<file path="config.mk">
export PLATFORM = asap7
export DESIGN_NAME = seg_scan_display
export DESIGN_NICKNAME = d
export VERILOG_FILES = /design/src/rtl/seg_scan_display.sv
export SDC_FILE = /design/constraint.sdc
export NUM_CORES = 1
export LEC_CHECK = 0
export BUFFER_PORTS_ARGS = -buffer_cell BUFx2_ASAP7_75t_R
export CORE_AREA = 1.2 1.2 9.9 10.1
export CORNER = TC
export DETAILED_ROUTE_END_ITERATION = 6
export DIE_AREA = 0 0 11.1 11.3
export GPL_ROUTABILITY_DRIVEN = 0
export PLACE_DENSITY = 0.87
export SLEW_MARGIN = 20
export SYNTH_ARGS = -nofsm -noshare
export SYNTH_HDL_FRONTEND = slang
export SYNTH_SLANG_ARGS = --single-unit
export TNS_END_PERCENT = 50
</file>
<file path="constraint.sdc">
# times in ps, capacitances in fF
create_clock -name clk -period 360 [get_ports clk]
set_input_delay 54 -clock clk [delete_from_list [all_inputs] [get_ports clk]]
set_output_delay 54 -clock clk [all_outputs]
set_load 1 [all_outputs]
</file>
<file path="src/rtl/seg_scan_display.sv">
// Multiplexed seven-segment scanner: frame-latched digits, leading-zero
// suppression and 16-level PWM dimming on active-low an/seg/dp pins.
module seg_scan_display #(
  parameter int DIGITS    = 4,
  parameter int DIVIDE_BY = 100000
) (
  input  logic                  clk,
  input  logic                  btnC,
  input  logic [4*DIGITS-1:0]   value,
  input  logic [DIGITS-1:0]     blank,
  input  logic [DIGITS-1:0]     dp_in,
  input  logic                  lz_en,
  input  logic [3:0]            brightness,
  output logic [DIGITS-1:0]     an,
  output logic [6:0]            seg,
  output logic                  dp,
  output logic                  frame_start
);

  localparam int PW = (DIVIDE_BY > 1) ? $clog2(DIVIDE_BY) : 1;
  localparam int IW = (DIGITS > 1) ? $clog2(DIGITS) : 1;

  // Cathode patterns {g,f,e,d,c,b,a}, active-low.
  function automatic logic [6:0] font(input logic [3:0] nib);
    logic [6:0] s;
    case (nib)
      4'h0:    s = 7'b1000000;
      4'h1:    s = 7'b1111001;
      4'h2:    s = 7'b0100100;
      4'h3:    s = 7'b0110000;
      4'h4:    s = 7'b0011001;
      4'h5:    s = 7'b0010010;
      4'h6:    s = 7'b0000010;
      4'h7:    s = 7'b1111000;
      4'h8:    s = 7'b0000000;
      4'h9:    s = 7'b0010000;
      4'hA:    s = 7'b0001000;
      4'hB:    s = 7'b0000011;
      4'hC:    s = 7'b1000110;
      4'hD:    s = 7'b0100001;
      4'hE:    s = 7'b0000110;
      default: s = 7'b0001110;
    endcase
    return s;
  endfunction

  // A digit is suppressed while every digit from it up to the top is blank
  // or a plain zero without a decimal point; digit 0 always survives.
  function automatic logic [DIGITS-1:0] effectiveBlank(
    input logic [4*DIGITS-1:0] v,
    input logic [DIGITS-1:0]   b,
    input logic [DIGITS-1:0]   d,
    input logic                lz
  );
    logic [DIGITS-1:0] r;
    logic              chain;
    r     = b;
    chain = 1'b1;
    for (int k = DIGITS - 1; k >= 1; k--) begin
      chain = chain & (b[k] | ((v[4*k +: 4] == 4'h0) & ~d[k]));
      r[k]  = r[k] | (lz & chain);
    end
    return r;
  endfunction

  logic [PW-1:0]       presc;
  logic [IW-1:0]       idx;
  logic                pending;
  logic [4*DIGITS-1:0] nibBuf;
  logic [DIGITS-1:0]   darkBuf;
  logic [DIGITS-1:0]   dpBuf;

  logic                tick;
  logic                lastDigit;
  logic                capture;
  logic [3:0]          pLow;
  logic [3:0]          curNib;
  logic                slotOn;
  logic [DIGITS-1:0]   anNext;
  logic [6:0]          segNext;
  logic                dpNext;

  assign tick      = (presc == PW'(DIVIDE_BY - 1));
  assign lastDigit = (idx == IW'(DIGITS - 1));
  assign capture   = pending | (tick & lastDigit);
  assign pLow      = 4'(presc);

  always_comb begin
    anNext  = '1;
    segNext = '1;
    dpNext  = 1'b1;
    curNib  = nibBuf[{idx, 2'b00} +: 4];
    slotOn  = (pLow <= brightness) && !darkBuf[idx];
    if (slotOn) begin
      anNext  = ~(DIGITS'(1) << idx);
      segNext = font(curNib);
      dpNext  = ~dpBuf[idx];
    end
  end

  // Scan control, frame masks and registered pin drivers.
  always_ff @(posedge clk or posedge btnC) begin
    if (btnC) begin
      presc       <= '0;
      idx         <= '0;
      pending     <= 1'b1;
      darkBuf     <= '1;
      dpBuf       <= '0;
      an          <= '1;
      seg         <= '1;
      dp          <= 1'b1;
      frame_start <= 1'b0;
    end else begin
      if (tick) begin
        presc <= '0;
        idx   <= lastDigit ? '0 : idx + IW'(1);
      end else begin
        presc <= presc + PW'(1);
      end
      if (capture) begin
        pending <= 1'b0;
        darkBuf <= effectiveBlank(value, blank, dp_in, lz_en);
        dpBuf   <= dp_in;
      end
      an          <= anNext;
      seg         <= segNext;
      dp          <= dpNext;
      frame_start <= capture;
    end
  end

  // Digit values need no reset: the dark mask hides them until first capture.
  always_ff @(posedge clk) begin
    if (capture) nibBuf <= value;
  end

endmodule

</file>
Word-level counts from Yosys, hierarchy flattened
Memory sizes are Yosys's and may differ from the RTL's. Cells that the tools add are included.

Register bits: 57. ROM bits: 112. Input port bits: 31. Output and inout bits: 13. Logic and storage cells: 54. Memories kept: 1.

$add $sub $neg: 2. Magnitude comparators: 2. Eq/ne operators: 2. Shift operators: 2. Mux-type cells: 9. Bitwise operators: 21. Reductions and logical operators: 5.

Memories: (name not given) (words 16, bits a word 7, read ports 1, clocked after memory_dff 0, write ports 0, RTL line 26) `case (nib)`.

Operators with widths (number): $add A17 B1 Y17 const B (1); $eq A17 B17 Y1 const B (1); $mux W17 (1); $shiftx A16 B5 Y4 (1); $logic_not A4 Y1 (3); $and A1 B1 Y1 (9); $mux W7 (1); $or A1 B1 Y1 (7); $bmux W1 S2 (2); $le A4 B4 Y1 (1); $mux W4 (1); $not A1 Y1 (4); $not A4 Y4 (1); $shl A1 B2 Y4 const A (1); $lt A2 B3 Y1 const B (1); $mux W1 (3); $add A2 B1 Y2 const B (1); $eq A2 B2 Y1 const B (1); $mux W2 (1); $logic_and A1 B1 Y1 (1); $logic_not A1 Y1 (1).

Depth between registers and ports, before layout
Gate-level depths: netlist of the first run.

Depth after elaboration: 7. Mapped depth: 7. Depth with buffers taken out: 5.

Least setup slack after synthesis of the first run
No wires, ideal clock.

Path kind: flip-flop to flip-flop. Start point: register presc[3]. End point: register presc[15]. Library setup time: 18.8 ps. Arrival time: 323.5 ps. Required time: 341.2 ps. Slack: 17.7 ps. Cell stages (with the launch flop): 7. Buffers on the path: 1. Period minus slack after synthesis: 342.3 ps. Path through: DFFASRHQNx1 OR5x1 BUFx3 OR5x1 OR5x1 XOR2x2 AND2x2.

Cells in the longest elaborated chain, start to end: 2.

RTL lines: start: declaration (RTL line 66) `logic [PW-1:0] presc;`; start signal: assignment (RTL line 118) `presc <= presc + PW'(1);`; $add A17 B1 Y17 / $eq A17 B17 Y1 (equally long branches) (RTL line 118, 83); $mux W17 (*) (RTL line 114) `if (tick) begin`.

Mark *: on every way between the ends. The rest lies on a longest branch, timed or not. A chain may end at the register's enable or synchronous reset.

Worst setup path in the final report of the first run
Start point: register presc[4]. End point: register presc[15].

Same word-level chain as after synthesis.

==> key figures, run 1 <==
Global route
  • GRT Residual Overflow: 0
  • Total Routing Usage GR: 7.06%
  • First-pass GRT wire length: 1.15 mm
  • Vias in the first global route: 2597
  • Largest net degree at the start of global routing: 42

Setup path
  • Worst path bufs/invs: 0
  • Critical path arrival: 371 ps
  • Crit-path slowest cell: DFFASRHQNx1
  • Critical path launch point type: flip-flop
  • Critical-path cell list: OR5x1 -> OR5x1 -> OR5x1 -> XOR2x2 -> AND2x2
  • Worst flop-to-flop path endpoint: presc[15]$_DFF_PP0_
  • CP endpoint: presc[15]$_DFF_PP0_
  • Critical R2R Launch: presc[4]$_DFF_PP0_
  • Critical path launch point: presc[4]$_DFF_PP0_
  • R2R setup slack: 39 ps
  • Reg2Reg Depth: 5
  • WP data required: 409 ps
  • Setup CP Type: flip-flop to flip-flop
  • CP endpoint kind: flip-flop
  • Stages on the worst setup path: 5
  • CP top delay family: simple AND/OR/NAND/NOR gates
  • Critical Path Max Stage Delay: 69 ps
  • Critical path's most frequent cell: OR5x1
  • Crit path max fanout: 5

Detailed routing
  • Via count: 2859
  • Iteration-0 DRC Markers: 83
  • Residual DRC: 0
  • DRT Pass-1 Iters: 4
  • Wire length per cell: 1.52 um
  • Aggregate routed wire length: 682 um
  • Via-to-Cell Ratio: 6.35
  • Antenna-violating nets left: 0

Timing
  • Fin worst setup slack: 38.6 ps
  • Slew HR: 38.4%
  • Period utilization: 89.3%
  • Clock skew: 6.94 ps
  • Slew at the pin closest to its max-slew limit: 197 ps
  • RSZ-0062 raised after global routing: no
  • Setup TNS: 0 ps
  • Fin. Hold Viols: 0
  • # setup viols final: 0
  • Max Freq: 3110 MHz
  • Fin crit period: 321 ps
  • Final Max Tran Viols: 0
  • Worst hold slack: 10.1 ps

Logic synthesis
  • Sequential element share of the synthesized area: 48.0%
  • Dominant synthesized flop cell: DFFASRHQNx1
  • Syn avg cell area: 0.144 sq um
  • Area leader, netlist: DFFASRHQNx1
  • Top cell type's share of synthesized area: 36.9%
  • Synthesized area: 42.1 sq um
  • Syn Inst Count: 293
  • Yosys warning count: 1
  • Most frequent cells after synthesis: 44 x INVx1, 41 x DFFASRHQNx1, 30 x AND3x1
  • Seq cells post-synth: 57
  • Top-count cell post-synth: INVx1
  • Synth cell types: 33
  • Synth async-reset ratio: 71.9%
  • Area contributors post-synth: DFFASRHQNx1 37%, DFFHQNx1 11%, AND3x1 6.2%, AO21x1 5.0%, INVx1 4.6%

Power and ir drop
  • Lkg Pwr: 36.2 nW
  • Peak supply drop: 2100 uV
  • P per Cell Area: 7450 mW/mm^2
  • Total Power: 0.375 mW

Run
  • Max_cap viols: 0

Floorplanning
  • I/O pin total: 44
  • Die H: 11.3 um
  • Starting density of the core: 56.4%
  • Die Wd: 11.1 um
  • Core ar.: 74.6 sq um
  • Total die area: 125 sq um
  • Cell Rows: 32

Placed design
  • DP Worst Slack: 41.9 ps
  • Inst Count DP: 434
  • I/O Buffers: 43
  • Placed Area: 48.6 sq um
  • Detailed Place HPWL: 517 um

Layout
  • Final Cell Area: 50.3 sq um
  • Non-filler instance count after layout: 450
  • Layout Nets: 412
  • ANT cells: 0
  • Post-Route Utilization: 67.4%
  • Share of layout cells above drive strength 1: 33.4%
  • Area Growth Syn to Fin: 19.5%

Clocking
  • Post-CTS setup repair buffer count: 0
  • H-tree depth: 3
  • TritonCTS clock tree: done
  • Clock Sinks: 57
  • Cts hold-fix bufs: 0
  • Post_cts resized: 0
  • Worst-skew pair later-pin latency: 62 ps
  • TritonCTS Buffers: 9
  • Clk root buf: BUFx2
  • Clock Path Buffers: 2
  • Clock slew at reported path FFs: 31 ps

Min path
  • Worst Hold Depth: 2
  • Min-delay worst type: primary input to flip-flop

Outcome
  • Run status: completed
==> layout make-up <==
type                       count  area, sq um
timing repair buffer          53         4.01
clock buffer                  16         1.75
tie                           42         1.84
multi-input combinational    174         18.7
tap                           64         1.87
fill                         396         24.3
sequential                    57         20.2
inverter                      44         1.94
==> kinds of logic after synthesis <==
kind of cell | Yosys count | share of synthesized area (%)
other | 2 | 0.208
buffers and inverters | 60 | 7.37
AND/OR/NAND/NOR | 102 | 22.2
flip-flops | 57 | 48.0
adder cells (fa/ha/maj) | 1 | 0.312
XOR/XNOR | 11 | 4.19
AO/OA/AOI/OAI | 60 | 17.7
==> how the worst min path moves through the flow <==
stage	from	to	slack (ps)
final	dp_in[2]	dpBuf[2]$_DFFE_PP0P_	10
after global routing	dp_in[0]	dpBuf[0]$_DFFE_PP0P_	5
after CTS	dp_in[0]	dpBuf[0]$_DFFE_PP0P_	10
after detailed placement	presc[7]$_DFF_PP0_	presc[7]$_DFF_PP0_	62
after global placement	presc[7]$_DFF_PP0_	presc[7]$_DFF_PP0_	61
after floorplan	presc[0]$_DFF_PP0_	presc[0]$_DFF_PP0_	57
==> placed cells by master (no fill, tap or decap), types with 9 or more instances in the layout <==
master / instances
AO21x1: 24
DFFASRHQNx1: 41
AND2x2: 20
BUFx3: 10
OR3x1: 9
AND3x1: 30
BUFx2: 53
NAND2x1: 15
DFFHQNx1: 16
INVx1: 43
TIEHIx1: 41
==> per-layer routing <==
layer	part of all wire, %	wire (um)	global-route usage (%)	up-vias
M5	2.2	15	1.90	0
M4	12	80	3.47	20
M6	0	0	0	0
M7	0	0	0	-
M3	47	322	13.4	168
M2	39	263	15.8	1545
M1	-	-	-	1126
==> sequential cells by signal (all words and copies together), names as in the netlist, 2 cells and up <==
name and flops:
an 4, dpBuf 4, nibBuf 16, idx 2, seg 7, presc 17
darkBuf 4
==> power by group <==
| part | internal (mW) | total, mW | switching, mW |
|---|---|---|---|
| Sequential | 0.161 | 0.167 | 0.00532 |
| Combinational | 0.0310 | 0.0620 | 0.0310 |
| Clock | 0.0814 | 0.146 | 0.0647 |
| Total | 0.274 | 0.375 | 0.101 |
Power figures use the tool's default switching activity.
==> run 2, diff against run 1 <==
--- a/config.mk
+++ b/config.mk
@@ -5,13 +5,14 @@
 export SDC_FILE = /design/constraint.sdc
 export NUM_CORES = 1
 export LEC_CHECK = 0
+export ABC_AREA = 1
 export BUFFER_PORTS_ARGS = -buffer_cell BUFx2_ASAP7_75t_R
-export CORE_AREA = 1.2 1.2 9.9 10.1
+export CORE_AREA = 1.2 1.2 10.7 10.9
 export CORNER = TC
 export DETAILED_ROUTE_END_ITERATION = 6
-export DIE_AREA = 0 0 11.1 11.3
+export DIE_AREA = 0 0 11.9 12.1
 export GPL_ROUTABILITY_DRIVEN = 0
-export PLACE_DENSITY = 0.87
+export PLACE_DENSITY = 0.88
 export SLEW_MARGIN = 20
 export SYNTH_ARGS = -nofsm -noshare
 export SYNTH_HDL_FRONTEND = slang
==> run 2 against run 1 <==
Hold slack lost 6.1 ps. Non-clock buffer count shrank 4. Clock power decreased by 3%. Clock skew down 1.1 ps. Register-to-register slack better by 9 ps. Routed wire length rose by 25%. Critical path depth rose by 4. Count of clock-buffer cells in the layout is 3 lower. Critical path type unchanged. Sequential cell count did not move. Total power increased by 3.8%.
==> key figures, run 2 <==
Outcome
  • Run status: completed (unchanged)

Logic synthesis
  • Dominant synthesized flop cell: DFFASRHQNx1 (unchanged)
  • Area contributors post-synth: DFFASRHQNx1 30%, OAI21x1 10%, DFFHQNx1 9.0%, NAND3x1 8.4%, NAND2x1 6.6% (was DFFASRHQNx1 37%, DFFHQNx1 11%, AND3x1 6.2%, AO21x1 5.0%, INVx1 4.6%)
  • Syn Inst Count: 387 (was 293)
  • Area leader, netlist: DFFASRHQNx1 (unchanged)
  • Seq cells post-synth: 57 (unchanged)
  • Sequential element share of the synthesized area: 39.0% (was 48.0%)
  • Synthesized area: 51.8 sq um (was 42.1 sq um)
  • Top cell type's share of synthesized area: 30.0% (was 36.9%)
  • Top-count cell post-synth: INVx1 (unchanged)
  • Syn avg cell area: 0.134 sq um (was 0.144 sq um)
  • Synth cell types: 34 (was 33)
  • Synth async-reset ratio: 71.9% (unchanged)
  • Yosys warning count: 1 (unchanged)
  • Most frequent cells after synthesis: 77 x INVx1, 46 x OAI21x1, 41 x DFFASRHQNx1 (was 44 x INVx1, 41 x DFFASRHQNx1, 30 x AND3x1)

Clocking
  • Clock Path Buffers: 2 (unchanged)
  • Post_cts resized: 0 (unchanged)
  • Worst-skew pair later-pin latency: 62 ps (about the same)
  • Cts hold-fix bufs: 0 (unchanged)
  • Post-CTS setup repair buffer count: 0 (unchanged)
  • TritonCTS Buffers: 9 (unchanged)
  • Clk root buf: BUFx2 (unchanged)
  • H-tree depth: 3 (unchanged)
  • TritonCTS clock tree: done (unchanged)
  • Clock Sinks: 57 (unchanged)
  • Clock slew at reported path FFs: 32 ps (was 31 ps)

Min path
  • Min-delay worst type: primary input to flip-flop (unchanged)
  • Worst Hold Depth: 3 (was 2)
  • Hold endpoint: dpBuf[0]$_DFFE_PP0P_ (was dpBuf[2]$_DFFE_PP0P_)
  • Worst Min Path Start: dp_in[0] (was dp_in[2])

Setup path
  • R2R setup slack: 47 ps (was 39 ps)
  • Critical R2R Launch: presc[6]$_DFF_PP0_ (was presc[4]$_DFF_PP0_)
  • Critical path launch point type: flip-flop (unchanged)
  • Worst flop-to-flop path endpoint: nibBuf[11]$_DFFE_PP_ (was presc[15]$_DFF_PP0_)
  • Critical path arrival: 370 ps (was 371 ps)
  • WP data required: 417 ps (was 409 ps)
  • Setup CP Type: flip-flop to flip-flop (unchanged)
  • Crit path max fanout: 14 (was 5)
  • Reg2Reg Depth: 9 (was 5)
  • Critical path launch point: presc[6]$_DFF_PP0_ (was presc[4]$_DFF_PP0_)
  • CP endpoint kind: flip-flop (unchanged)

Layout
  • Commonest cells after routing, fill and taps aside: 76 x INVx1, 52 x BUFx2, 46 x OAI21x1, 41 x DFFASRHQNx1, 41 x TIEHIx1 (was 53 x BUFx2, 43 x INVx1, 41 x DFFASRHQNx1, 41 x TIEHIx1, 30 x AND3x1)
  • Leading cell type in the layout, fill and taps excluded: INVx1 (was BUFx2)
  • Share of layout cells above drive strength 1: 22.8% (was 33.4%)
  • Max reg flops: 17 (unchanged)
  • # fillers: 456 (was 396)
  • Largest registers: presc x17, nibBuf x16, seg x7 (unchanged)
  • Layout Nets: 505 (was 412)
  • ANT cells: 0 (unchanged)
  • Area Growth Syn to Fin: 14.7% (was 19.5%)
  • Largest register by flop count: presc (unchanged)

Timing
  • Final Max Tran Viols: 0 (unchanged)
  • Slew at the pin closest to its max-slew limit: 202 ps (was 197 ps)
  • # setup viols final: 0 (unchanged)
  • Fin crit period: 313 ps (was 321 ps)
  • Max Freq: 3200 MHz (was 3110 MHz)
  • Clock skew: 5.80 ps (was 6.94 ps)
  • Setup TNS: 0 ps (unchanged)
  • RSZ-0062 raised after global routing: no (unchanged)
  • Period utilization: 86.9% (was 89.3%)
  • Worst hold slack: 4.03 ps (was 10.1 ps)
  • Fin worst setup slack: 47.2 ps (was 38.6 ps)
  • Fin. Hold Viols: 0 (unchanged)
  • Slew HR: 36.9% (was 38.4%)

Floorplanning
  • I/O pin total: 44 (unchanged)
  • Die H: 12.1 um (was 11.3 um)
  • Starting density of the core: 58.1% (was 56.4%)
  • Total die area: 144 sq um (was 125 sq um)
  • Core ar.: 89.3 sq um (was 74.6 sq um)
  • Cell Rows: 35 (was 32)
  • Die Wd: 11.9 um (was 11.1 um)

Detailed routing
  • Iteration-0 DRC Markers: 80 (was 83)
  • Wire length per cell: 1.56 um (was 1.52 um)
  • Via-to-Cell Ratio: 5.93 (was 6.35)
  • DRT Pass-1 Iters: 4 (unchanged)
  • Via count: 3257 (was 2859)
  • Residual DRC: 0 (unchanged)
  • Antenna-violating nets left: 0 (unchanged)
  • Aggregate routed wire length: 855 um (was 682 um)

Power and ir drop
  • Peak supply drop: 1960 uV (was 2100 uV)
  • P per Cell Area: 6540 mW/mm^2 (was 7450 mW/mm^2)
  • Total Power: 0.389 mW (was 0.375 mW)
  • Lkg Pwr: 41.4 nW (was 36.2 nW)

Global route
  • Vias in the first global route: 3282 (was 2597)
  • Largest net degree at the start of global routing: 42 (unchanged)
  • Total Routing Usage GR: 7.81% (was 7.06%)
  • First-pass GRT wire length: 1.48 mm (was 1.15 mm)
  • GRT Residual Overflow: 0 (unchanged)

Run
  • Max_cap viols: 0 (unchanged)

Placed design
  • DP Worst Slack: 57.3 ps (was 41.9 ps)
  • I/O Buffers: 43 (unchanged)
  • Detailed Place HPWL: 666 um (was 517 um)
## run 2: cell types whose count changed after synthesis, moves of 23 or more
cell / change
NAND2x1: +24
INVx1: +33
OAI21x1: +41
NAND3x1: +26
NOR2x1: +32
AND3x1: -23
## run 2: per-stage QoR
stage | instance area, sq um | util [%] | instances
2_1_floorplan | 53.6 | - | 427
3_3_place_gp | 57.8 | 64.8 | 533
3_5_place_dp | 57.8 | 64.8 | 533
4_1_cts | 59.5 | 66.6 | 549
5_1_grt | 59.5 | 66.6 | 549
6_report | 59.5 | 66.6 | 549
## run 2: worst max path at each step
stage | end | slack [ps] | cells past startpoint
after global routing | nibBuf[13]$_DFFE_PP_ | 37 | 9
after global placement | nibBuf[1]$_DFFE_PP_ | 63 | 9
after detailed placement | nibBuf[2]$_DFFE_PP_ | 57 | 9
after floorplan | darkBuf[1]$_DFFE_PP1P_ | 75 | 8
after CTS | nibBuf[4]$_DFFE_PP_ | 52 | 9
final | nibBuf[11]$_DFFE_PP_ | 47 | 9
## run 2: layout make-up
class	instances	area (sq um)	share of cell area, %
Sequential cell	57	20.2	34.0
Clock buffer	13	1.41	2.38
Multi-Input combinational cell	234	26.3	44.3
Tap cell	70	2.04	3.43
Timing Repair Buffer	49	3.78	6.35
Clock inverter	3	0.233	0.392
Inverter	81	3.65	6.13
Tie cell	42	1.84	3.09
## run 2: cell families (layout without fill, tap and decap cells)
kind of cell           Yosys count  after routing  synth area share [%]
AND/OR/NAND/NOR                145            145                  30.4
buffers and inverters           94            146                  10.1
AO/OA/AOI/OAI                   79             79                  17.3
flip-flops                      57             57                  39.0
XOR/XNOR                        10             10                  3.09
other                            2             42                 0.169
## run 2: metal layers
layer  track usage [%]  vias to the layer above  routed length, um
M1                   -                     1337                  -
M4                2.72                       29                 75
M2                17.6                     1725                310
M6                   0                        0                  0
M3                15.3                      166                441
M5                2.65                        0                 28
M7                   0                        -                  0
## run 2: worst max-delay path: stages, from the launching register on
cell and delay, ps:
DFFASRHQNx1 84, INVx1 20, NOR2x1 16, NAND2x1 22, NOR2x1 23, NAND2x2 29
NOR2x2 21, NOR2x2 36, BUFx6f 36, OAI21x1 14
## run 2: where the power goes
part,switching [mW],internal (mW),total [mW]
Sequential,0.00574,0.162,0.168
Clock,0.0712,0.0700,0.141
Combinational,0.0499,0.0306,0.0805
Total,0.127,0.262,0.389
==> run 3, diff against run 2 <==
==> constraint.sdc (replaced) <==
# times in ps, capacitances in fF
create_clock -name clk -period 360 [get_ports clk]
set_input_delay 0 -clock clk [delete_from_list [all_inputs] [get_ports clk]]
set_output_delay 0 -clock clk [all_outputs]
set_load 1 [all_outputs]
==> run 3 against run 2 <==
Core utilization is 6.9 points higher. Hold slack worse by 1.1 ps. Combinational power is 23% higher. Largest power group unchanged. Highest routed layer unchanged.
==> key figures, run 3 (synthesis results as in run 2) <==
Outcome
  • Run status: completed (unchanged)

Detailed routing
  • DRT Pass-1 Iters: 4 (unchanged)
  • Antenna-violating nets left: 0 (unchanged)
  • Aggregate routed wire length: 1.10 mm (was 855 um)
  • Via count: 3840 (was 3257)
  • Iteration-0 DRC Markers: 115 (was 80)
  • Wire length per cell: 1.73 um (was 1.56 um)
  • Residual DRC: 0 (unchanged)
  • Via-to-Cell Ratio: 6.07 (was 5.93)

Layout
  • Sequential standard cell area: 20.2 sq um (unchanged)
  • ANT cells: 0 (unchanged)
  • Non-filler instance count after layout: 633 (was 549)
  • # fillers: 388 (was 456)
  • Max reg flops: 17 (unchanged)
  • Layout Nets: 589 (was 505)
  • Largest registers: presc x17, nibBuf x16, seg x7 (unchanged)
  • Commonest cells after routing, fill and taps aside: 136 x BUFx2, 76 x INVx1, 46 x OAI21x1, 41 x DFFASRHQNx1, 41 x TIEHIx1 (was 76 x INVx1, 52 x BUFx2, 46 x OAI21x1, 41 x DFFASRHQNx1, 41 x TIEHIx1)
  • Share of layout cells above drive strength 1: 34.3% (was 22.8%)
  • Largest register by flop count: presc (unchanged)
  • Area Growth Syn to Fin: 26.5% (was 14.7%)
  • Multi-input gate area: 26.3 sq um (unchanged)
  • Leading cell type in the layout, fill and taps excluded: BUFx2 (was INVx1)

Floorplanning
  • Die Wd: 11.9 um (unchanged)
  • Starting density of the core: 58.1% (unchanged)
  • Core ar.: 89.3 sq um (unchanged)
  • Die H: 12.1 um (unchanged)
  • Total die area: 144 sq um (unchanged)
  • I/O pin total: 44 (unchanged)
  • Cell Rows: 35 (unchanged)

Timing
  • Final Max Tran Viols: 0 (unchanged)
  • RSZ-0062 raised after global routing: no (unchanged)
  • Max Freq: 3020 MHz (was 3200 MHz)
  • Fin. Hold Viols: 0 (unchanged)
  • Fin crit period: 331 ps (was 313 ps)
  • Clock skew: 7.31 ps (was 5.80 ps)
  • Slew at the pin closest to its max-slew limit: 201 ps (was 202 ps)
  • Period utilization: 92.0% (was 86.9%)
  • Slew HR: 37.2% (was 36.9%)
  • Setup TNS: 0 ps (unchanged)
  • # setup viols final: 0 (unchanged)

Setup path
  • Critical R2R Launch: presc[6]$_DFF_PP0_ (unchanged)
  • R2R setup slack: 29 ps (was 47 ps)
  • Critical path arrival: 393 ps (was 370 ps)
  • CP endpoint: nibBuf[1]$_DFFE_PP_ (was nibBuf[11]$_DFFE_PP_)
  • Setup CP Type: flip-flop to flip-flop (unchanged)
  • Crit-path slowest cell: DFFASRHQNx1 (unchanged)
  • CP endpoint kind: flip-flop (unchanged)
  • Critical path launch point: presc[6]$_DFF_PP0_ (unchanged)
  • Reg2Reg Depth: 10 (was 9)
  • Critical Path Max Stage Delay: 84 ps (about the same)
  • Crit path max fanout: 14 (unchanged)
  • Critical path launch point type: flip-flop (unchanged)
  • WP data required: 422 ps (was 417 ps)
  • Worst flop-to-flop path endpoint: nibBuf[1]$_DFFE_PP_ (was nibBuf[11]$_DFFE_PP_)
  • Stages on the worst setup path: 10 (was 9)
  • CP top delay family: simple AND/OR/NAND/NOR gates (unchanged)
  • Worst path bufs/invs: 3 (was 2)
  • Critical-path cell list: INVx1 -> NOR2x1 -> NAND2x1 -> NOR2x1 -> NAND2x2 -> NOR2x2 -> NOR2x2 -> BUFx6f -> OAI21x1 -> BUFx2 (was INVx1 -> NOR2x1 -> NAND2x1 -> NOR2x1 -> NAND2x2 -> NOR2x2 -> NOR2x2 -> BUFx6f -> OAI21x1)

Clocking
  • Clk root buf: BUFx2 (unchanged)
  • Post_cts resized: 0 (unchanged)
  • TritonCTS clock tree: done (unchanged)
  • Worst-skew pair later-pin latency: 63 ps (was 62 ps)
  • H-tree depth: 3 (unchanged)
  • Clock Sinks: 57 (unchanged)
  • Clock slew at reported path FFs: 33 ps (was 32 ps)
  • Cts hold-fix bufs: 83 (was 0)
  • Clock Path Buffers: 2 (unchanged)
  • TritonCTS Buffers: 9 (unchanged)
  • Post-CTS setup repair buffer count: 0 (unchanged)

Placed design
  • Detailed Place HPWL: 666 um (unchanged)
  • Inst Count DP: 533 (unchanged)
  • I/O Buffers: 43 (unchanged)

Min path
  • Min-delay worst type: primary input to flip-flop (unchanged)

Power and ir drop
  • P per Cell Area: 6270 mW/mm^2 (was 6540 mW/mm^2)
  • Lkg Pwr: 47.2 nW (was 41.4 nW)
  • Peak supply drop: 2110 uV (was 1960 uV)

Run
  • Max_cap viols: 0 (unchanged)

Global route
  • Largest net degree at the start of global routing: 42 (unchanged)
  • Vias in the first global route: 3870 (was 3282)
  • GRT Residual Overflow: 0 (unchanged)
  • Total Routing Usage GR: 9.63% (was 7.81%)
  • First-pass GRT wire length: 1.79 mm (was 1.48 mm)
[run 3: through the flow]
stage | setup slack (ps) | area [sq um] | util, % | hold WS [ps] | power (mW)
2_1_floorplan | 74.9 | 53.6 | - | 4.34 | 0.237
3_3_place_gp | 62.8 | 57.8 | 64.8 | 22.3 | 0.252
3_5_place_dp | 57.3 | 57.8 | 64.8 | 22.7 | 0.253
4_1_cts | 34.9 | 65.5 | 73.4 | 0.173 | 0.406
5_1_grt | 17.8 | 65.6 | 73.5 | 0.609 | 0.422
6_report | 28.9 | 65.6 | 73.5 | 2.89 | 0.411
[run 3: worst min-delay path by stage]
| stage | startpoint | endpoint | slack, ps | cells past startpoint |
|---|---|---|---|---|
| after global placement | value[3] | nibBuf[3]$_DFFE_PP_ | 22 | 3 |
| after CTS | lz_en | darkBuf[1]$_DFFE_PP1P_ | 0.2 | 6 |
| after global routing | value[4] | nibBuf[4]$_DFFE_PP_ | 0.6 | 6 |
| final | value[0] | nibBuf[0]$_DFFE_PP_ | 3 | 6 |
| after detailed placement | blank[0] | darkBuf[0]$_DFFE_PP1P_ | 23 | 3 |
| after floorplan | blank[0] | darkBuf[0]$_DFFE_PP1P_ | 4 | 2 |
[run 3: final cells by class]
class | instances | area share, %
clock buffers | 13 | 2.16
clock inverters | 3 | 0.356
repair buffers | 133 | 15.1
flip-flops and latches | 57 | 30.8
multi-input cells | 234 | 40.1
well taps | 70 | 3.11
inverters | 81 | 5.56
tie cells | 42 | 2.80
[run 3: worst min-delay path: cells and delay by family]
| kind | cells | cell delay, ps |
|---|---|---|
| compound gates | 1 | 8 |
| buf+inv | 5 | 75 |
[run 3: layer usage]
layer,wire length [um],track usage (%),part of all wire [%],vias to the layer above
M7,0,0,0,-
M6,0,0,0,0
M5,37,3.04,3.4,0
M4,92,2.32,8.4,43
M3,614,21.8,56,256
M2,352,19.2,32,2036
M1,-,-,-,1505
[run 3: power breakdown]
part	total, mW	internal (mW)	switching [mW]
Sequential	0.168	0.162	0.00619
Combinational	0.0994	0.0428	0.0566
Clock	0.144	0.0701	0.0741
Total	0.411	0.275	0.137
